**src/rtl/serial_loader_if.sv**
```systemverilog
// serial_loader_if: control, serial-bit and load-strobe signals of serial_loader
interface serial_loader_if #(parameter int WIDTH = 18);
  logic start;
  logic abort;
  logic bit_in;
  logic bit_valid;
  logic ld;
  logic [WIDTH-1:0] data_out;
  logic busy;
  logic perr;
  modport master(output start, abort, bit_in, bit_valid, input ld, data_out, busy, perr);
  modport slave(input start, abort, bit_in, bit_valid, output ld, data_out, busy, perr);
endinterface

```
**src/rtl/serial_loader.sv**
```systemverilog
// serial_loader: MSB-first serial-to-parallel word assembler with a one-cycle load strobe.
// Optional even-parity check after the data bits is enabled by SERIAL_LOADER_PARITY_EN.
module serial_loader #(parameter int WIDTH = 18) (
  input logic clk,
  input logic rst,
  serial_loader_if.slave bus
);
`ifdef SERIAL_LOADER_PARITY_EN
  localparam int NB = WIDTH + 1;
`else
  localparam int NB = WIDTH;
`endif
  localparam int CW = $clog2(WIDTH + 2);
  typedef enum logic [1:0] {IDLE, SHIFT, LOAD} state_t;
  state_t state, state_n;
  logic [CW-1:0] cnt, cnt_n;
  logic [WIDTH-1:0] sr, sr_n;
`ifdef SERIAL_LOADER_PARITY_EN
  logic par, par_n, perr_r, perr_n;
`endif
  always_ff @(posedge clk) begin
    if (rst) begin
      state <= IDLE;
      cnt <= '0;
      sr <= '0;
`ifdef SERIAL_LOADER_PARITY_EN
      par <= 1'b0;
      perr_r <= 1'b0;
`endif
    end else begin
      state <= state_n;
      cnt <= cnt_n;
      sr <= sr_n;
`ifdef SERIAL_LOADER_PARITY_EN
      par <= par_n;
      perr_r <= perr_n;
`endif
    end
  end
  always_comb begin
    state_n = state;
    cnt_n = cnt;
    sr_n = sr;
`ifdef SERIAL_LOADER_PARITY_EN
    par_n = par;
    perr_n = 1'b0;
`endif
    unique case (state)
      IDLE: if (bus.start) begin
        state_n = SHIFT;
        cnt_n = '0;
        sr_n = '0;
`ifdef SERIAL_LOADER_PARITY_EN
        par_n = 1'b0;
`endif
      end
      SHIFT: if (bus.abort) begin
        state_n = IDLE;
        cnt_n = '0;
      end else if (bus.bit_valid) begin
        cnt_n = cnt + 1'b1;
`ifdef SERIAL_LOADER_PARITY_EN
        // the trailing parity bit is checked but never shifted into the word
        if (cnt < CW'(WIDTH)) sr_n = {sr[WIDTH-2:0], bus.bit_in};
        par_n = par ^ bus.bit_in;
        if (cnt == CW'(NB - 1)) begin
          state_n = (par ^ bus.bit_in) ? IDLE : LOAD;
          perr_n = par ^ bus.bit_in;
        end
`else
        sr_n = {sr[WIDTH-2:0], bus.bit_in};
        if (cnt == CW'(NB - 1)) state_n = LOAD;
`endif
      end
      LOAD: state_n = IDLE;
      default: state_n = IDLE;
    endcase
  end
  assign bus.ld = state == LOAD;
  assign bus.busy = state != IDLE;
  assign bus.data_out = sr;
`ifdef SERIAL_LOADER_PARITY_EN
  assign bus.perr = perr_r;
`else
  assign bus.perr = 1'b0;
`endif
endmodule

```
**src/flat_wrapper.sv**
```systemverilog
// flat-port wrapper written by rule: the top's interface ports become plain ports
module serial_loader_flat 
#(parameter int WIDTH = 18)
  (clk, rst, bus_start, bus_abort, bus_bit_in, bus_bit_valid, bus_ld, bus_data_out, bus_busy, bus_perr);
  serial_loader_if #(.WIDTH(WIDTH)) bus_i ();
  input logic clk;
  input logic rst;
  input wire logic [$bits(bus_i.start)-1:0] bus_start;
  input wire logic [$bits(bus_i.abort)-1:0] bus_abort;
  input wire logic [$bits(bus_i.bit_in)-1:0] bus_bit_in;
  input wire logic [$bits(bus_i.bit_valid)-1:0] bus_bit_valid;
  output wire logic [$bits(bus_i.ld)-1:0] bus_ld;
  output wire logic [$bits(bus_i.data_out)-1:0] bus_data_out;
  output wire logic [$bits(bus_i.busy)-1:0] bus_busy;
  output wire logic [$bits(bus_i.perr)-1:0] bus_perr;
  assign bus_i.start = bus_start;
  assign bus_i.abort = bus_abort;
  assign bus_i.bit_in = bus_bit_in;
  assign bus_i.bit_valid = bus_bit_valid;
  assign bus_ld = bus_i.ld;
  assign bus_data_out = bus_i.data_out;
  assign bus_busy = bus_i.busy;
  assign bus_perr = bus_i.perr;
  serial_loader #(.WIDTH(WIDTH)) u_core (.clk(clk), .rst(rst), .bus(bus_i));
endmodule
```
**config.mk**
```make
export PLATFORM = asap7
export DESIGN_NAME = serial_loader_flat
export DESIGN_NICKNAME = d
export VERILOG_FILES = /design/src/rtl/serial_loader_if.sv /design/src/rtl/serial_loader.sv /design/src/flat_wrapper.sv
export SDC_FILE = /design/constraint.sdc
export NUM_CORES = 1
export LEC_CHECK = 0
export BUFFER_PORTS_ARGS = -buffer_cell BUFx3_ASAP7_75t_R
export CORE_MARGIN = 2
export CORE_UTILIZATION = 50
export CORNER = TC
export DETAILED_ROUTE_END_ITERATION = 8
export PLACE_DENSITY = 0.77
export SYNTH_ARGS = -nofsm -noshare
export SYNTH_HDL_FRONTEND = slang
export SYNTH_SLANG_ARGS = --single-unit
```
**constraint.sdc**
```tcl
# times in ps, capacitances in fF
create_clock -name clk -period 640 [get_ports clk]
set_input_delay 0 -clock clk [delete_from_list [all_inputs] [get_ports clk]]
set_output_delay 0 -clock clk [all_outputs]
set_load 5 [all_outputs]
```
After elaboration in Yosys (flattened, before gate mapping)
Cells that the tools add are included.

word-level totals
  output and inout bits = 21
  bits of input ports = 6
  word-level logic and storage cells = 31
  flip-flop bits (word level) = 25

operators by class
  $add $sub $neg = 1
  equality and inequality tests = 8
  reduce and logical (&&, ||, !) cells = 6
  multiplexer cells = 13

operators with widths
  cell                 number
  $mux 18              3
  $pmux 18 s2          1
  $mux 5               3
  $pmux 5 s2           1
  $mux 2               4
  $ne 2x2->1 const B   3
  $reduce_and 3->1     2
  $add 5x1->5 const B  1
  $eq 5x5->1 const B   1
  $pmux 2 s2           1
  $reduce_and 4->1     1
  $reduce_bool 2->1    2
  $ne 3x2->1 const B   1
  $ne 3x3->1 const B   1
  $eq 2x1->1 const B   1
  $eq 2x2->1 const B   1
  $logic_not 2->1      1

Logic depth before layout (Yosys ltp)
Gate-level depths: netlist (run 1).

  depth in word-level cells = 5
  mapped depth = 6
  depth with buffers taken out = 4

Worst setup path after synthesis (run 1)
No wires, ideal clock.

  path kind = register to register
  start = register u_core.state[1]
  end = register u_core.cnt[2]
  data required time = 620.0 ps
  slack = 429.4 ps
  cell stages (with the launch flop) = 5
  library setup time = 20.0 ps
  clock period less this slack = 210.6 ps
  arrival time = 190.6 ps
  path buffers = 0
  path through = DFFHQNx1 -> INVx1 -> AOI221x1 -> AND5x1 -> OA31x2

on the way
  word-level cells in the longest chain between the ends = 3
  elaborated cells on any way between the ends = 7
  classes of those cells = eq/ne (3); mux (1); reduce/logical (3)

ends and longest elaborated chain
  element                                             line                 text
  start, declared                                     serial_loader.sv:15  state_t state, state_n;
  start signal, assigned                              serial_loader.sv:31  state <= state_n;
  $eq 2x1->1 or $logic_not 2->1 (tied branches)       serial_loader.sv:48  unique case (state)
  $ne 3x3->1 (no line), or another cell as far along  --
  $reduce_and 3->1 (no line)                          --
  end signal, assigned                                serial_loader.sv:32  cnt <= cnt_n;
  end, declared                                       serial_loader.sv:16  logic [CW-1:0] cnt, cnt_n;

Several ways; a longest one is shown, not always the timed one.
A chain may end at the register's enable or synchronous reset.

Worst setup path after layout (run 1)
Same ends and word-level chain as after synthesis.

==> results of run 1 <==
==> cell families (layout without fill, tap and decap cells) <==
group	after synthesis	count (layout)	synth area share
AND/OR/NAND/NOR	57	57	0.301
AO/OA/AOI/OAI	32	32	0.187
flip-flops	25	25	0.389
buffers and inverters	37	64	0.121
other	1	1	0.00233
==> cell usage in the layout (no fill, tap or decap), drive strengths merged, types with 2 or more instances in the layout <==
| master | instances |
|---|---|
| OA211 | 3 |
| INV | 28 |
| AND3 | 2 |
| BUF | 36 |
| AND2 | 5 |
| DFFHQN | 25 |
| NAND2 | 4 |
| AND5 | 2 |
| AO32 | 3 |
| OR4 | 2 |
| AND4 | 17 |
| AO21 | 21 |
| NOR2 | 22 |
==> registers in the layout, summed over array words and instances, names as in the netlist <==
name                 cells
u_core.bus.data_out     18
u_core.cnt               5
u_core.state             2
==> per-layer routing <==
layer / vias to the layer above / GRT usage / routed length [um]
M1: 567 / - / -
M2: 665 / 0.0889 / 126
M3: 70 / 0.0822 / 167
M4: 18 / 0.0169 / 29
M5: 0 / 0.0129 / 11
M6: 0 / 0 / 0
M7: - / 0 / 0
==> per-stage QoR <==
step	instance area (um2)	total power, uW	worst slack, ps
after global placement	21.3	57.2	349
final	22.1	75.4	341
after CTS	22.1	76.0	342
after detailed placement	21.3	57.3	344
after global routing	22.1	77.7	331
after floorplan	18.7	56.9	429
==> repair_timing <==
action	in CTS	in global routing
endpoints found under the hold margin	6	0
setup buffers	0	0
hold buffers	7	0
==> power groups by stage <==
| stage | clock network, uW | logic, uW | registers, uW |
|---|---|---|---|
| detailed placement | 0 | 8.31 | 49.0 |
| global route | 21.5 | 9.37 | 46.9 |
| finish | 19.7 | 8.90 | 46.8 |
| global placement | 0 | 8.25 | 49.0 |
| CTS | 20.3 | 8.90 | 46.8 |
| floorplan | 0 | 8.44 | 48.4 |
==> path summary, 6_finish.rpt <==
path | start | end | slack (ps) | cells past startpoint
min reg2reg | u_core.bus.data_out[17] | u_core.bus.data_out[17] | 72 | 2
min | bus_bit_in | u_core.bus.data_out[0] | 2 | 4
max reg2reg | u_core.state[1] | u_core.cnt[2] | 341 | 4
max | u_core.state[1] | u_core.cnt[2] | 341 | 4
==> layout make-up <==
cell class                 instances  area [um2]  share of cell area
tie                                1      0.0437             0.00198
multi-input combinational         89        9.16               0.415
clock buffer                       4       0.292              0.0132
timing repair buffer              32        2.70               0.122
tap                               44        1.28              0.0581
inverter                          28        1.33              0.0601
sequential                        25        7.29               0.330
==> worst register-to-register path, delay by kind of cell (launching register included) <==
family | cells | stage delay, ps
AO/OA/AOI/OAI | 2 | 60
flip-flops | 1 | 131
buffers and inverters | 1 | 51
AND/OR/NAND/NOR | 1 | 47
==> results.sh, run 1 <==
export IMPL_yosysWarnings=1
export IMPL_p_sw_uw=19.6
export IMPL_path_clk_slew_ps=40
export IMPL_synthToLayoutAreaGrowth_pct=17.8
export IMPL_drt_iter0_drc=19
export IMPL_grt_pass1_wl_um=561
export IMPL_nFillCells=212
export IMPL_post_drt_wl_per_cell_um=1.50
export IMPL_syn_inst=152
export IMPL_layout_cells_non_filler=223
export IMPL_synthesis_area_um2=18.8
export IMPL_cp_arrival_ps=338
export IMPL_numCtsBuffers=3
export IMPL_cap_viol_max_count=0
export IMPL_synth_most_common_cell="INVx1"
export IMPL_avgSynthCellArea_um2=0.123
export IMPL_critPathCaptureType="flop"
export IMPL_synth_seq_area_share=0.389
export IMPL_synth_area_leaders="DFFHQNx1 39%, NOR2x1 9.8%, AND4x1 9.3%, INVx1 6.3%, AO21x2 5.4%"
export IMPL_die_w_um=10.1
export IMPL_yosysTopAreaCell="DFFHQNx1"
export IMPL_fin_util=0.615
export IMPL_layout_drive_gt1_share=0.341
export IMPL_post_route_drc_count=0
export IMPL_port_buffers=25
export IMPL_rows=22
export IMPL_grt_max_degree=24
export IMPL_min_path_type="in2reg"
export IMPL_die_h_um=10.1
export IMPL_crit_type="reg2reg"
export IMPL_ant_nets=0
export IMPL_synthArstFlopShare=0
export IMPL_slowest_delay_ps=131
export IMPL_crit_fanout=23
export IMPL_ir_drop_uv=1160
export IMPL_hold_slack_ps=2.03
export IMPL_cts_sinks=25
export IMPL_synth_nets=158
export IMPL_dpl_hpwl_um=251
export IMPL_cts_htree_levels=1
export IMPL_path_cells="INVx1 -> AOI221x1 -> AND5x1 -> OA31x2"
export IMPL_avgViaCountPerCell=5.92
export IMPL_worstMarginPinSlew_ps=172
export IMPL_ys_types=31
export IMPL_cts_tree="built"
export IMPL_insertedDiodeCount=0
export IMPL_overflow=0
export IMPL_clkLatencyLatePin_ps=49
export IMPL_vias=1320
export IMPL_cp_start_kind="flop"
export IMPL_powerDensity_nw_per_um2=3420
export IMPL_required_ps=679
export IMPL_synth_seq_cells=25
export IMPL_final_setup_tns_ps=0
export IMPL_hold_viol_final=0
export IMPL_io_pins=27
export IMPL_clk_path_buf_depth=2
export IMPL_drt_wl_total_um=334
export IMPL_grt_pass1_vias=1254
export IMPL_status="completed"
export IMPL_slew_violations=0
export IMPL_p_clk_frac=0.261
export IMPL_nets=186
export IMPL_cp_slowest_cell="DFFHQNx1"
export IMPL_ys_flop_type="DFFHQNx1"
export IMPL_period_share=0.468
export IMPL_cts_root_buffer="BUFx2"
export IMPL_coreArea_um2=35.9
export IMPL_start_util=0.522
export IMPL_max_slew_margin_rel=0.463
export IMPL_grt_setup_unrepaired="false"
export IMPL_leakage_uw=0.0212
export IMPL_dp_cells=212
export IMPL_seqPwrFrac=0.621
export IMPL_firstDrtPassIters=3
export IMPL_gp_congestion=0.497
export IMPL_die_area_um2=102
export IMPL_synth_common_cells="27 x INVx1, 25 x DFFHQNx1, 21 x NOR2x1"
export IMPL_fin_skew_ps=4.62
export IMPL_swShare=0.260
export IMPL_combPwrFrac=0.118
export IMPL_cts_resized=0
export IMPL_groute_usage_overall=0.0414
export IMPL_path_buf_inv=1
export IMPL_max_freq_mhz=3340
export IMPL_period_needed_ps=299
export IMPL_p_int_uw=55.8
export IMPL_path_delay_family="flip-flops"
export IMPL_yosys_area_top_type_share=0.389
export IMPL_setup_viol=0
No activity file was read; power rests on OpenSTA's default activity.
==> run 2, diff against run 1 <==
==> constraint.sdc (replaced) <==
# times in ps, capacitances in fF
create_clock -name clk -period 290 [get_ports clk]
set_input_delay 0 -clock clk [delete_from_list [all_inputs] [get_ports clk]]
set_output_delay 0 -clock clk [all_outputs]
set_load 5 [all_outputs]
==> results.sh, run 2 (same netlist as run 1, synthesis figures left out) <==
export IMPL_status="completed"
export IMPL_cts_resized=0
export IMPL_p_int_uw=154
export IMPL_p_sw_uw=47.9
export IMPL_dpl_cell_area_um2=21.5
export IMPL_nets=190
export IMPL_fin_skew_ps=5.22
export IMPL_cts_root_buffer="BUFx2"
export IMPL_port_buffers=25
export IMPL_synthToLayoutAreaGrowth_pct=21.5
export IMPL_insertedDiodeCount=0
export IMPL_seqPwrFrac=0.509
export IMPL_layout_cells_non_filler=227
export IMPL_p_clk_frac=0.388
export IMPL_post_route_drc_count=0
export IMPL_swShare=0.237
export IMPL_max_slew_margin_rel=0.679
export IMPL_ant_nets=0
export IMPL_cp_start_kind="flop"
export IMPL_pre_cts_slack_ps=47.1
export IMPL_min_path_type="in2reg"
export IMPL_slew_violations=0
export IMPL_worstMarginPinSlew_ps=103
export IMPL_grt_pass1_vias=1251
export IMPL_cp_arrival_ps=288
export IMPL_critPathCaptureType="flop"
export IMPL_post_drt_wl_per_cell_um=1.48
export IMPL_overflow=0
export IMPL_io_pins=27
export IMPL_numCtsBuffers=3
export IMPL_cts_htree_levels=1
export IMPL_crit_type="reg2reg"
export IMPL_rows=22
export IMPL_powerDensity_nw_per_um2=8880
export IMPL_gp_congestion=0.499
export IMPL_cts_setup_buffers=0
export IMPL_combPwrFrac=0.103
export IMPL_final_setup_tns_ps=0
export IMPL_ir_drop_uv=3440
export IMPL_hold_viol_final=0
export IMPL_die_w_um=10.1
export IMPL_dp_cells=214
export IMPL_design_area_um2=22.8
export IMPL_layout_common_cells="27 x INVx1, 27 x BUFx3, 25 x DFFHQNx1, 21 x NOR2x1, 17 x AND4x1"
export IMPL_period_share=0.854
export IMPL_cap_viol_max_count=0
export IMPL_period_needed_ps=248
export IMPL_required_ps=331
export IMPL_clk_path_buf_depth=2
export IMPL_drt_iter0_drc=26
export IMPL_dpl_hpwl_um=249
export IMPL_max_freq_mhz=4040
export IMPL_leakage_uw=0.0224
export IMPL_grt_max_degree=22
export IMPL_grt_pass1_wl_um=551
export IMPL_layout_drive_gt1_share=0.355
export IMPL_cts_sinks=25
export IMPL_cts_tree="built"
export IMPL_die_area_um2=102
export IMPL_vias=1359
export IMPL_drt_wl_total_um=335
export IMPL_largest_reg_flops=18
export IMPL_path_clk_slew_ps=47
export IMPL_die_h_um=10.1
export IMPL_groute_usage_overall=0.0407
export IMPL_fin_ws_ps=42.5
export IMPL_clkLatencyLatePin_ps=52
export IMPL_firstDrtPassIters=3
export IMPL_crit_fanout=19
export IMPL_avgViaCountPerCell=5.99
export IMPL_start_util=0.522
export IMPL_fin_util=0.634
export IMPL_grt_setup_unrepaired="false"
export IMPL_coreArea_um2=35.9
export IMPL_setup_viol=0
## run 2: cell count changes in the layout (fill, tap and decap cells not counted), sizes merged
cell,change
BUF,+4
## run 2: area by class of cell
class / count / area (um2)
Tie cell: 1 / 0.0437
Clock buffer: 4 / 0.656
Sequential cell: 25 / 7.29
Multi-Input combinational cell: 89 / 9.16
Inverter: 28 / 1.33
Tap cell: 44 / 1.28
Fill cell: 199 / 13.2
Timing Repair Buffer: 36 / 3.02
## run 2: what timing repair did
item                       in CTS  in global routing
hold buffers                    8                  1
setup endpoints to repair       0                  0
hold endpoints to repair        9                  1
## run 2: power by group through the flow
stage	sequential, uW	combinational (uW)	clock (uW)
finish	103	20.8	78.4
global route	103	21.8	82.3
CTS	103	20.6	78.7
detailed placement	108	19.0	0
global placement	108	18.8	0
floorplan	107	18.6	0
## run 2: worst max-delay path, stage by stage (launching register included)
cell,delay (ps)
DFFHQNx1,99
INVx8,29
AND3x4,36
AND5x1,44
OA31x2,27
## run 2: worst paths after layout
check | from | to | slack (ps) | cells after the start
setup reg to reg | u_core.state[0] | u_core.cnt[2] | 42 | 4
hold reg to reg | u_core.bus.data_out[17] | u_core.bus.data_out[17] | 72 | 2
setup / recovery | u_core.state[0] | u_core.cnt[2] | 42 | 4
hold / removal | bus_bit_valid | u_core.state[1] | 6 | 5
## run 2: metal layers
metal / up-vias / routed length, um / track usage
M2: 710 / 130 / 0.0857
M3: 58 / 169 / 0.0834
M7: - / 0 / 0
M6: 0 / 0 / 0
M5: 0 / 9 / 0.0124
M1: 575 / - / -
M4: 16 / 27 / 0.0153
## run 2: through the flow
stage	hold WS [ps]	power [uW]
floorplan	10.6	126
global placement	31.7	127
detailed placement	31.9	127
CTS	0.931	202
global route	2.98	207
finish	5.98	202
==> run 3, diff against run 2 <==
--- a/config.mk
+++ b/config.mk
@@ -5,12 +5,15 @@
 export SDC_FILE = /design/constraint.sdc
 export NUM_CORES = 1
 export LEC_CHECK = 0
+export ABC_AREA = 1
 export BUFFER_PORTS_ARGS = -buffer_cell BUFx3_ASAP7_75t_R
 export CORE_MARGIN = 2
 export CORE_UTILIZATION = 50
 export CORNER = TC
 export DETAILED_ROUTE_END_ITERATION = 8
 export PLACE_DENSITY = 0.77
+export SETUP_SLACK_MARGIN = 5.0
 export SYNTH_ARGS = -nofsm -noshare
 export SYNTH_HDL_FRONTEND = slang
 export SYNTH_SLANG_ARGS = --single-unit
+export TNS_END_PERCENT = 100
==> results.sh, run 3 <==
export IMPL_min_to="u_core.state[0]"
export IMPL_cap_viol_max_count=0
export IMPL_grt_use_m4=0.0152
export IMPL_clkLatencyLatePin_ps=51
export IMPL_hold_slack_ps=3.63
export IMPL_synthesis_area_um2=19.8
export IMPL_nets=197
export IMPL_yosys_area_top_type_share=0.369
export IMPL_period_needed_ps=252
export IMPL_cts_htree_levels=1
export IMPL_clk_path_buf_depth=2
export IMPL_post_drt_wl_per_cell_um=1.48
export IMPL_grt_pass1_wl_um=572
export IMPL_syn_inst=159
export IMPL_timing_rr_start="u_core.state[1]"
export IMPL_start_util=0.536
export IMPL_min_path_type="in2reg"
export IMPL_finalPower_uw=343
export IMPL_max_slew_margin_rel=0.597
export IMPL_synthArstFlopShare=0
export IMPL_cp_start_kind="flop"
export IMPL_final_setup_tns_ps=0
export IMPL_grt_util_m3=0.0841
export IMPL_grt_setup_unrepaired="false"
export IMPL_cts_root_buffer="BUFx2"
export IMPL_ir_drop_uv=4320
export IMPL_dp_cells=221
export IMPL_path_cells="INVx3 -> AOI21x1 -> NAND2x2 -> INVx6 -> OA21x2 -> NOR2x2"
export IMPL_path_clk_slew_ps=46
export IMPL_worstMarginPinSlew_ps=129
export IMPL_die_area_um2=106
export IMPL_avgSynthCellArea_um2=0.124
export IMPL_gp_congestion=0.483
export IMPL_r2r_slack_ps=38
export IMPL_path_buf_inv=2
export IMPL_crit_fanout=19
export IMPL_layout_common_cells="25 x INVx1, 25 x BUFx3, 25 x DFFHQNx1, 20 x AO21x1, 18 x OA21x2"
export IMPL_groute_usage_overall=0.0401
export IMPL_dpl_hpwl_um=258
export IMPL_drt_iter0_drc=35
export IMPL_yosysTopAreaCell="DFFHQNx1"
export IMPL_layout_drive_gt1_share=0.411
export IMPL_crit_type="reg2reg"
export IMPL_synth_nets=165
export IMPL_yosysWarnings=1
export IMPL_cp_slowest_cell="DFFHQNx1"
export IMPL_slew_violations=0
export IMPL_vias=1327
export IMPL_grt_use_m2=0.0806
export IMPL_insertedDiodeCount=0
export IMPL_ant_nets=0
export IMPL_synth_seq_cells=25
export IMPL_ys_types=25
export IMPL_reg2reg_depth=6
export IMPL_cts_setup_buffers=0
export IMPL_cts_sinks=25
export IMPL_cts_tree="built"
export IMPL_max_freq_mhz=3970
export IMPL_status="completed"
export IMPL_timing_rr_end="u_core.bus.data_out[13]"
export IMPL_slowest_delay_ps=90
export IMPL_numCtsBuffers=3
export IMPL_post_route_drc_count=0
export IMPL_firstDrtPassIters=2
export IMPL_grt_pass1_vias=1268
export IMPL_port_buffers=25
export IMPL_period_share=0.869
export IMPL_layout_cells_non_filler=234
export IMPL_largest_reg_flops=18
export IMPL_synth_common_cells="25 x DFFHQNx1, 25 x INVx1, 20 x AO21x1"
export IMPL_io_pins=27
export IMPL_drt_wl_total_um=346
export IMPL_hold_viol_final=0
export IMPL_die_h_um=10.3
export IMPL_synth_area_leaders="DFFHQNx1 37%, OA21x2 9.3%, AO21x1 8.8%, NOR2x2 7.4%, NOR2x1 6.6%"
export IMPL_die_w_um=10.3
export IMPL_synth_seq_area_share=0.369
export IMPL_required_ps=331
export IMPL_rows=22
export IMPL_fin_skew_ps=4.92
export IMPL_whs_path_depth=6
export IMPL_overflow=0
export IMPL_ys_flop_type="DFFHQNx1"
export IMPL_busiest_layer="M3"
export IMPL_design_area_um2=23.8
export IMPL_nFillCells=181
export IMPL_leakage_uw=0.0198
export IMPL_min_from="bus_start"
export IMPL_avgViaCountPerCell=5.67
export IMPL_synthToLayoutAreaGrowth_pct=20.1
export IMPL_setup_viol=0
export IMPL_critPathCaptureType="flop"
export IMPL_coreArea_um2=36.9
export IMPL_dpl_cell_area_um2=22.4
export IMPL_powerDensity_nw_per_um2=14400
export IMPL_path_delay_family="flip-flops"
export IMPL_cp_arrival_ps=293
export IMPL_grt_max_degree=23
-- run 3: cells by family (layout without fill, tap and decap cells) --
logic type | Yosys count | after routing | share of synthesized area
DFF | 25 | 25 | 0.369
other | 1 | 1 | 0.00221
AOI/OAI and AO/OA | 53 | 53 | 0.270
xor gates and xnor gates | 1 | 1 | 0.00811
and+or+nand+nor | 41 | 41 | 0.233
buffers and inverters | 38 | 69 | 0.118
-- run 3: what timing repair did --
item                                    4_1_cts  5_1_grt
endpoints found under the setup margin        0        0
hold buffers                                  9        0
resized for setup                             0        0
hold endpoints to repair                     25        0
-- run 3: worst max-delay path by stage --
| stage | start | to | slack, ps | cells past startpoint |
|---|---|---|---|---|
| after detailed placement | u_core.state[1] | u_core.bus.data_out[13] | 44 | 6 |
| after global placement | u_core.state[1] | u_core.bus.data_out[14] | 49 | 6 |
| final | u_core.state[1] | u_core.bus.data_out[13] | 38 | 6 |
| after CTS | u_core.state[1] | u_core.bus.data_out[13] | 40 | 6 |
| after global routing | u_core.state[1] | u_core.bus.data_out[16] | 30 | 6 |
| after floorplan | u_core.state[1] | u_core.bus.data_out[10] | 64 | 7 |
-- run 3: report_power, final --
part           switching (uW)  total (uW)  leakage [uW]  internal, uW
combinational            76.9         131        0.0133          54.0
sequential               12.4         134       0.00560           121
clock                    33.5        78.3      0.000921          44.9
-- run 3: tightest hold or removal path: stages --
cell	delay, ps
BUFx2	16
BUFx3	17
INVx2	8
NAND2x1	14
NAND2x1	14
AOI21x1	9
-- run 3: stage by stage --
stage | utilization | setup WS (ps)
after floorplan | - | 64.3
after global placement | 0.608 | 49.1
after detailed placement | 0.608 | 44.0
after CTS | 0.644 | 40.4
after global routing | 0.644 | 29.6
final | 0.644 | 38.1
-- run 3: final cells by class --
type / instances / area (um2) / area share
multi-input combinational: 95 / 10.1 / 0.425
sequential: 25 / 7.29 / 0.307
timing repair buffer: 34 / 2.84 / 0.120
inverter: 31 / 1.53 / 0.0645
tap: 44 / 1.28 / 0.0540
clock buffer: 4 / 0.656 / 0.0276
tie: 1 / 0.0437 / 0.00184
-- run 3: routing by layer --
layer,part of all wire,wire length (um),vias to the layer above
M7,0,0,-
M6,0,0,0
M5,0.040,14,0
M4,0.055,19,19
M3,0.51,177,62
M2,0.39,135,689
M1,-,-,557
